===== src/rtl/fa_cout_pkg.sv =====
// Shared constants for the fa_cout block.
package fa_cout_pkg;

    localparam int CNT_W_DEF = 8;

endpackage


===== src/rtl/fa_cout_maj3.sv =====
// Three-input majority gate: the carry-out of a full adder.
module maj3 (
    input  logic a,
    input  logic b,
    input  logic c,
    output logic y
);

    assign y = (a & b) | (a & c) | (b & c);

endmodule


===== src/rtl/fa_cout.sv =====
// Full-adder carry-out with a registered copy and a saturating carry-event counter.
module fa_cout
    import fa_cout_pkg::*;
#(
    parameter int CNT_W = CNT_W_DEF
) (
    input  logic             clk,
    input  logic             rst,
    input  logic             a,
    input  logic             b,
    input  logic             c,
    input  logic             en,
    output logic             cout,
    output logic             cout_q,
    output logic [CNT_W-1:0] carry_cnt,
    output logic             cnt_sat
);

    localparam logic [CNT_W-1:0] CNT_MAX = '1;

    maj3 u_maj3 (
        .a (a),
        .b (b),
        .c (c),
        .y (cout)
    );

    always_ff @(posedge clk or posedge rst) begin
        if (rst) begin
            cout_q    <= 1'b0;
            carry_cnt <= '0;
        end else if (en) begin
            cout_q <= cout;
            // Counter sticks at its maximum rather than wrapping.
            if (cout && (carry_cnt != CNT_MAX)) begin
                carry_cnt <= carry_cnt + CNT_W'(1);
            end
        end
    end

    assign cnt_sat = (carry_cnt == CNT_MAX);

endmodule


===== config.mk =====
export PLATFORM = ihp-sg13g2
export DESIGN_NAME = fa_cout
export DESIGN_NICKNAME = d
export VERILOG_FILES = /design/src/rtl/fa_cout_pkg.sv /design/src/rtl/fa_cout_maj3.sv /design/src/rtl/fa_cout.sv
export SDC_FILE = /design/constraint.sdc
export NUM_CORES = 1
export LEC_CHECK = 0
export ABC_CLOCK_PERIOD_IN_PS = 2700
export BUFFER_PORTS_ARGS = -buffer_cell sg13g2_buf_4
export CORE_AREA = 18 18 81 84
export DETAILED_ROUTE_END_ITERATION = 7
export DIE_AREA = 0 0 99 102
export PLACE_DENSITY = 0.38
export SLEW_MARGIN = 10
export SYNTH_ARGS = -nofsm -noshare
export SYNTH_HDL_FRONTEND = slang
export SYNTH_SLANG_ARGS = --single-unit
export TNS_END_PERCENT = 100

===== constraint.sdc =====
create_clock -name clk -period 2.7 [get_ports clk]
set_input_delay 0.27 -clock clk [delete_from_list [all_inputs] [get_ports clk]]
set_output_delay 0.27 -clock clk [all_outputs]
set_load 0.02 [all_outputs]

==> results of run 1 <==
==> worst max-delay path: stages, from the launching register on <==
cell and delay [ps]:
dfrbpq_1 250, and4_1 220, nor2b_1 170, buf_4 150
==> layer usage <==
metal / vias to the layer above / wire (um) / global-route usage
Metal1: 203 / - / -
Metal2: 150 / 907 / 0.0644
Metal3: 0 / 667 / 0.0405
Metal4: 0 / 0 / 0
Metal5: - / 0 / 0
==> cell families (layout without fill, tap and decap cells) <==
| logic type | count (synthesis) | in the layout | share of synthesized area |
|---|---|---|---|
| buffers and inverters | 3 | 25 | 0.0206 |
| muxes | 3 | 3 | 0.0686 |
| AOI/OAI and AO/OA | 11 | 11 | 0.142 |
| and+or+nand+nor | 18 | 18 | 0.213 |
| DFF | 9 | 9 | 0.556 |
==> registers in the layout (all words and copies together) (netlist names) <==
| signal | count |
|---|---|
| carry_cnt | 8 |
| cout_q | 1 |
==> how the worst max path moves through the flow <==
stage	to	cells past startpoint
5_1_grt	cnt_sat	3
2_1_floorplan	carry_cnt[6]	4
3_3_place_gp	carry_cnt[3]	6
4_1_cts	cnt_sat	3
3_5_place_dp	carry_cnt[3]	6
6_report	cnt_sat	3
==> cells in the mapped netlist <==
library cell and number:
dfrbpq_1 9, a21oi_1 6, nand2_1 5, inv_1 3, mux2_1 3, nor2b_1 3, a21o_1 2, nand3_1 2
o21ai_1 2, a21oi_2 1, and2_1 1, and2_2 1, and3_1 1, and3_2 1, and4_1 1, nand2b_1 1
nand4_1 1, nor2_1 1
==> metrics by stage <==
stage	area (sq um)	instances	power, mW	worst slack [ps]
floorplan	793	44	0.327	1700
global placement	1040	62	0.400	1570
detailed placement	1040	62	0.398	1570
CTS	1070	66	0.454	1460
global route	1070	66	0.475	1370
finish	1070	66	0.448	1480
==> cells in the final DEF (no fill, tap or decap), drive strengths merged <==
cell	n
nand4	1
nand2b	1
dfrbpq	9
a21oi	7
and4	1
o21ai	2
mux2	3
a21o	2
nor2	1
inv	4
nand2	5
and2	2
nand3	2
and3	2
buf	21
nor2b	3
==> power by group <==
part,internal [mW],switching (mW)
sequential,0.236,0.0300
clock,0.0233,0.0327
combinational,0.0688,0.0570
==> layout make-up <==
cell class	instances	area (sq um)
fillers	291	2940
flip-flops and latches	9	441
multi-input cells	32	336
repair buffers	18	247
clock buffers	3	27.2
inverters	3	16.3
clock inverters	1	5.44
==> flow_summary.toml, run 1 <==
[run_status]
status = "complete, no violations"

[sta]
finalSetupViolations = 0
rsz0062_at_grt = "false"
hold_viol = 0
drv_fanout = 0
worst_pin_slew_ps = 162
finalSetupTns_ps = 0
max_freq_ghz = 0.822
finClkSkew_ps = 0.980
holdWs_ps = 322
slew_headroom = 0.936
maxSlewViolCount = 0
finalCritPeriodShare = 0.451
post-route-min-period_ps = 1220

[flow_run]
cap_violations = 0

[place]
hpwl_um = 1260
place_congestion = 0.458
io_buffers = 16

[power_and_ir_drop]
p_per_area_nw_per_um2 = 418
max-vdd-ir-drop_mv = 2.11
p_leak_nw = 186

[synthesis]
syn_nets = 50
ys_ff_latch = 9
ys_seq_area_frac = 0.556
avgSynthCellArea_sq_um = 18.0
synth_top_area_share = 0.556
netlist_area_sq_um = 793
ys_types = 18
yosysWarnings = 1
synth_area_leader_cell = "dfrbpq_1"
synthesis.instances = 44
yosys-top-cells-area = "dfrbpq_1 (56%), a21oi_1 (6.9%), mux2_1 (6.9%), nand2_1 (4.6%), nor2b_1 (3.4%)"

[floorplan]
rows = 17
dieArea_sq_um = 10100
core_area_sq_um = 4010
fp.dieW_um = 99
die_y_um = 102
start_util = 0.198
ios = 17
nWellTaps = 0

[worst_hold_path]
min_to = "carry_cnt[1]"
hold_path_startpoint = "carry_cnt[1]"
worstHoldPathType = "reg -> reg"
holdPathStages = 2

[global_route]
grt_pass1_wl_um = 2570
antenna_found_initial = 0
grt_pass1_vias = 400
track_usage = 0.0257
grt_overflow = 0
grt_max_degree = 8

[drt]
drcViolationCount = 0
firstDrtPassIters = 4
vias = 353
drt-initial-drc-count = 41
via_per_inst = 5.35
wirelength_um = 1570
wire_per_inst_um = 23.8
ant_nets = 0

[setup_path]
crit_fanout = 6
critPathRequiredTime_ps = 2430
criticalPathCategory = "reg -> out"
reg2regPathDepth = 4
arrival_ps = 950
crit_path_end_kind = "primary output"
r2r_setup_slack_ps = 1670
start_kind = "flip-flop"
r2r_end = "carry_cnt[6]"
reg2reg_from = "carry_cnt[0]"
timing.critical_path.from = "carry_cnt[0]"

[clocking]
cts_tree = "built"
cts.sinks = 9
htreeDepth = 1
cts_buffer_depth = 2
cts.clk_slew.worst_paths_ps = 60
cts-root-buf = "buf_2"
cts_buffers = 3
post-cts-setup-buffers = 0
hold_buffers = 0
clock_latency_ps = 160
cts_resized = 0

[finish]
fin_nets = 73
final_layout_size_suffix_gt1_frac = 0.333
post-route-util = 0.267
antenna_cells = 0
synthToLayoutAreaGrowth_pct = 35.2
(Power assumes the default switching activity.)
==> run 2, diff against run 1 <==
Settings changed: ABC_AREA set to 1, ABC_CLOCK_PERIOD_IN_PS 2700 to 1100, PLACE_DENSITY 0.38 to 0.41.
Clock period 2.7 ns to 1.1 ns, I/O delays scaled along.
==> flow_summary.toml, run 2 <==
[global_route]
antenna_found_initial = 0
grt_max_degree = 8
grt_pass1_vias = 442
track_usage = 0.0261
grt_pass1_wl_um = 2750
grt_overflow = 0

[run_status]
status = "complete, no violations"

[drt]
wire_per_inst_um = 20.0
drt-metal2-wl_um = 769
via_per_inst = 5.11
firstDrtPassIters = 2
drt-initial-drc-count = 31
wl_metal3_um = 858
wl_metal4_um = 10
wirelength_um = 1640
ant_nets = 0
drcViolationCount = 0
vias = 419

[clocking]
clock_latency_ps = 160
cts_tree = "built"
cts.sinks = 9
hold_buffers = 0
cts_buffers = 3
cts.clk_slew.worst_paths_ps = 60
htreeDepth = 1
cts_buffer_depth = 2
cts-root-buf = "buf_2"

[sta]
maxSlewViolCount = 0
slew_headroom = 0.923
hold_viol = 0
finClkSkew_ps = 0.974
holdWs_ps = 197
worst_pin_slew_ps = 194
finalCritPeriodShare = 0.907
finalSetupViolations = 0
timing.final.ws_setup_ps = 102
finalSetupTns_ps = 0
post-route-min-period_ps = 998
max_freq_ghz = 1.00
drv_fanout = 0

[setup_path]
arrival_ps = 890
crit_path_end_kind = "primary output"
critPathRequiredTime_ps = 990
cp.buffers_inverters = 2
crit_fanout = 4
criticalPathCategory = "reg -> out"
start_kind = "flip-flop"
cpLargestDelayFamily = "simple AND/OR/NAND/NOR gates"
path_cells = "nand3_1 -> nor2_2 -> nand2_2 -> inv_1 -> buf_4"
cpMaxStageDelayCell = "dfrbpq_1"
max_stage_delay_ps = 240
r2r_setup_slack_ps = 110

[floorplan]
ios = 17
rows = 17
die_y_um = 102
start_util = 0.218
core_area_sq_um = 4010
fp.dieW_um = 99
nWellTaps = 0
dieArea_sq_um = 10100

[finish]
final_common_cell = "buf_4"
final_cell_mix = "buf_4 (16), inv_1 (11), nand2_1 (9)"
reg_top3 = "carry_cnt: 8 flops, cout_q: 1 flops"
n_fill_cell = 288
fin_nets = 89
synthToLayoutAreaGrowth_pct = 34.4
post-route-util = 0.293
final_layout_size_suffix_gt1_frac = 0.378
final_area_sq_um = 1180
antenna_cells = 0
largest_reg_flops = 8
top_register = "carry_cnt"

[power_and_ir_drop]
p_per_area_nw_per_um2 = 902
p_leak_nw = 181
max-vdd-ir-drop_mv = 6.11

[synthesis]
synth_ff_type = "dfrbpq_1"
ys_ff_latch = 9
synth_top_area_share = 0.504
synthMuxAreaShare = 0
synth_area_leader_cell = "dfrbpq_1"
yosys-top-cells-area = "dfrbpq_1 (50%), nand2_1 (7.5%), inv_1 (6.2%), xnor2_1 (5.0%), a21oi_1 (4.1%)"
synth.most_common_cell = "inv_1"
synthesis.instances = 58
synth_commonest_cells = "inv_1 (10), dfrbpq_1 (9), nand2_1 (9)"
synth-xor-area-share = 0.0664
syn_nets = 64
synth_comb_area_leader = "simple AND/OR/NAND/NOR gates"
avgSynthCellArea_sq_um = 15.1
netlist_area_sq_um = 875
ys_seq_area_frac = 0.504
ys_types = 15
synthSimpleGateAreaFrac = 0.280
synth-compound-area-share = 0.0871
yosysWarnings = 1

[place]
place_congestion = 0.461
io_buffers = 16
hpwl_um = 1350
post-place-ws_ps = 151
place_area_sq_um = 1110

[worst_hold_path]
worstHoldPathType = "in -> reg"

[flow_run]
cap_violations = 0
-- run 2: changes by cell type in the layout (fill, tap and decap cells not counted), moves of 2 or more --
| cell | change |
|---|---|
| a21oi_1 | -2 |
| nor2_1 | +4 |
| nand2_2 | +3 |
| nor2_2 | +3 |
| xnor2_1 | +3 |
| nand2_1 | +4 |
| nor3_2 | +2 |
| dfrbpq_2 | +3 |
| dfrbpq_1 | -3 |
| nor2b_1 | -2 |
| inv_1 | +7 |
| mux2_1 | -3 |
-- run 2: kinds of logic (layout without fill, tap and decap cells) --
family	Yosys count	in the layout
xor gates and xnor gates	4	4
and+or+nand+nor	27	27
DFF	9	9
buffers and inverters	10	34
AOI/OAI and AO/OA	8	8
-- run 2: per-layer routing --
metal   vias up  global-route usage  part of all wire
Metal4        0                   0            0.0061
Metal3        3              0.0494              0.52
Metal1      236                   -                 -
Metal5        -                   0                 0
Metal2      180              0.0550              0.47
-- run 2: per-stage QoR --
step                std cells  power [mW]
finish                     82        1.06
global route               82        1.12
CTS                        79        1.06
detailed placement         75       0.934
global placement           75       0.933
floorplan                  58       0.778
-- run 2: area by class of cell --
cell class / instances / area [sq um] / area share
multi-input cells: 39 / 379 / 0.323
clock inverters: 1 / 5.44 / 0.00463
repair buffers: 20 / 263 / 0.224
inverters: 10 / 54.4 / 0.0463
clock buffers: 3 / 27.2 / 0.0231
flip-flops and latches: 9 / 446 / 0.380
-- run 2: what timing repair did --
action / in CTS / in global routing
resized for setup: 0 / 3
setup buffers: 0 / 3
endpoints found under the setup margin: 0 / 1
-- run 2: worst paths after layout --
kind | start | endpoint | cells past startpoint
worst max-delay path | carry_cnt[2] | cnt_sat | 5
worst min-delay path | en | cout_q | 3
worst max register to register | carry_cnt[2] | carry_cnt[6] | 6
worst min register to register | cout_q | cout_q | 1
max in group asynchronous | rst | carry_cnt[2] | 3
min in group asynchronous | rst | carry_cnt[0] | 2
-- run 2: tightest hold or removal path: stages --
cell and delay [ps]:
buf_4 70, inv_1 40, a21o_1 110
-- run 2: power by group --
part           total (mW)  switching [mW]  internal (mW)
sequential          0.627          0.0643          0.563
clock               0.131          0.0740         0.0570
combinational       0.302           0.145          0.156
==> run 3, diff against run 2 <==
Settings changed: CTS_BUF_LIST set to sg13g2_buf_4, RECOVER_POWER set to 25.
==> flow_summary.toml, run 3 (synthesis results as in run 2) <==
[drt]
vias = 410
wire_per_inst_um = 20.2
firstDrtPassIters = 4
wirelength_um = 1660
ant_nets = 0
drt-initial-drc-count = 18
via_per_inst = 5.00
drcViolationCount = 0

[setup_path]
reg2regPathDepth = 6
crit_path_end_kind = "primary output"
critPathRequiredTime_ps = 990
crit_fanout = 5
arrival_ps = 880
criticalPathCategory = "reg -> out"
cpMaxStageDelayCell = "dfrbpq_1"
r2r_setup_slack_ps = 110
max_stage_delay_ps = 240
r2r_end = "carry_cnt[6]"
start_kind = "flip-flop"
reg2reg_from = "carry_cnt[0]"
path_cells = "nand3_1 -> nor2_2 -> nand2_2 -> inv_1 -> buf_4"

[sta]
finalSetupTns_ps = 0
hold_viol = 0
holdWs_ps = 195
slew_headroom = 0.924
finalSetupViolations = 0
finalCritPeriodShare = 0.904
maxSlewViolCount = 0
drv_fanout = 0
post-route-min-period_ps = 995
worst_pin_slew_ps = 192
max_freq_ghz = 1.01
finClkSkew_ps = 0.543

[finish]
post-route-util = 0.297
top_register = "carry_cnt"
final_cell_mix = "buf_4 (18), inv_1 (11), dfrbpq_1 (9)"
reg_top3 = "carry_cnt: 8 flops, cout_q: 1 flops"
final_layout_size_suffix_gt1_frac = 0.341
final_common_cell = "buf_4"
antenna_cells = 0
fin_nets = 89
synthToLayoutAreaGrowth_pct = 36.1
largest_reg_flops = 8

[clocking]
cts.sinks = 9
cts_tree = "built"
hold_buffers = 0
cts.clk_slew.worst_paths_ps = 40
cts_buffer_depth = 2
cts-root-buf = "buf_4"
htreeDepth = 1
clock_latency_ps = 170
cts_buffers = 3

[power_and_ir_drop]
p_leak_nw = 181
internal_power_mw = 0.816
power_frac_clock = 0.162
max-vdd-ir-drop_mv = 6.52
pwr-share-comb = 0.273
seqPwrFrac = 0.565
power.switching_mw = 0.289
p_per_area_nw_per_um2 = 929
switching_share = 0.262

[place]
io_buffers = 16
place_congestion = 0.461
hpwl_um = 1350

[floorplan]
rows = 17
die_y_um = 102
dieArea_sq_um = 10100
nWellTaps = 0
core_area_sq_um = 4010
ios = 17
start_util = 0.218
fp.dieW_um = 99

[flow_run]
cap_violations = 0

[global_route]
track_usage = 0.0260
grt_overflow = 0
grt_max_degree = 8
grt_pass1_vias = 440
antenna_found_initial = 0
grt_pass1_wl_um = 2760

[worst_hold_path]
worstHoldPathType = "in -> reg"
holdPathStages = 3
hold_path_startpoint = "en"
min_to = "cout_q"

[run_status]
status = "complete, no violations"
-- run 3: worst max path at each step --
stage	from	end	slack, ps	cells past startpoint
after global routing	carry_cnt[0]	cnt_sat	-5	5
after detailed placement	carry_cnt[0]	carry_cnt[3]	150	6
after floorplan	carry_cnt[0]	carry_cnt[6]	190	6
after CTS	carry_cnt[0]	cnt_sat	40	5
after global placement	carry_cnt[0]	carry_cnt[6]	170	5
final	carry_cnt[0]	cnt_sat	110	5
-- run 3: worst max-delay path: cells and delay by family (launching register included) --
family | cells | cell delay, ps
DFF | 1 | 240
and+or+nand+nor | 3 | 350
buffers and inverters | 2 | 140
-- run 3: final cells by class --
cell class / instances / area, sq um
sequential: 9 / 441
fill: 286 / 2820
inverter: 10 / 54.4
clock buffer: 3 / 43.5
clock inverter: 1 / 5.44
timing repair buffer: 20 / 263
multi-input combinational: 39 / 383
-- run 3: timing repair --
action | 4_1_cts | 5_1_grt
gates resized for setup | 0 | 1
setup buffers | 0 | 3
endpoints found under the setup margin | 0 | 1
-- run 3: per-layer routing --
metal	vias to the layer above	wire length, um	share of wire	GRT usage
Metal5	-	0	0	0
Metal4	0	0	0	0
Metal3	0	861	0.52	0.0483
Metal2	175	794	0.48	0.0559
Metal1	235	-	-	-
-- run 3: power by group through the flow --
stage	logic (mW)	registers, mW	clock network (mW)
2_1_floorplan	0.115	0.663	0
3_3_place_gp	0.304	0.629	0
3_5_place_dp	0.303	0.631	0
4_1_cts	0.304	0.627	0.187
5_1_grt	0.329	0.639	0.198
6_report	0.302	0.624	0.179
-- run 3: metrics by stage --
step	cell area [sq um]	setup WS, ps	total power [mW]	std cells
CTS	1160	35.1	1.12	79
finish	1190	105	1.11	82
global route	1190	-4.76	1.17	82
global placement	1110	172	0.933	75
detailed placement	1110	151	0.934	75
floorplan	875	188	0.778	58
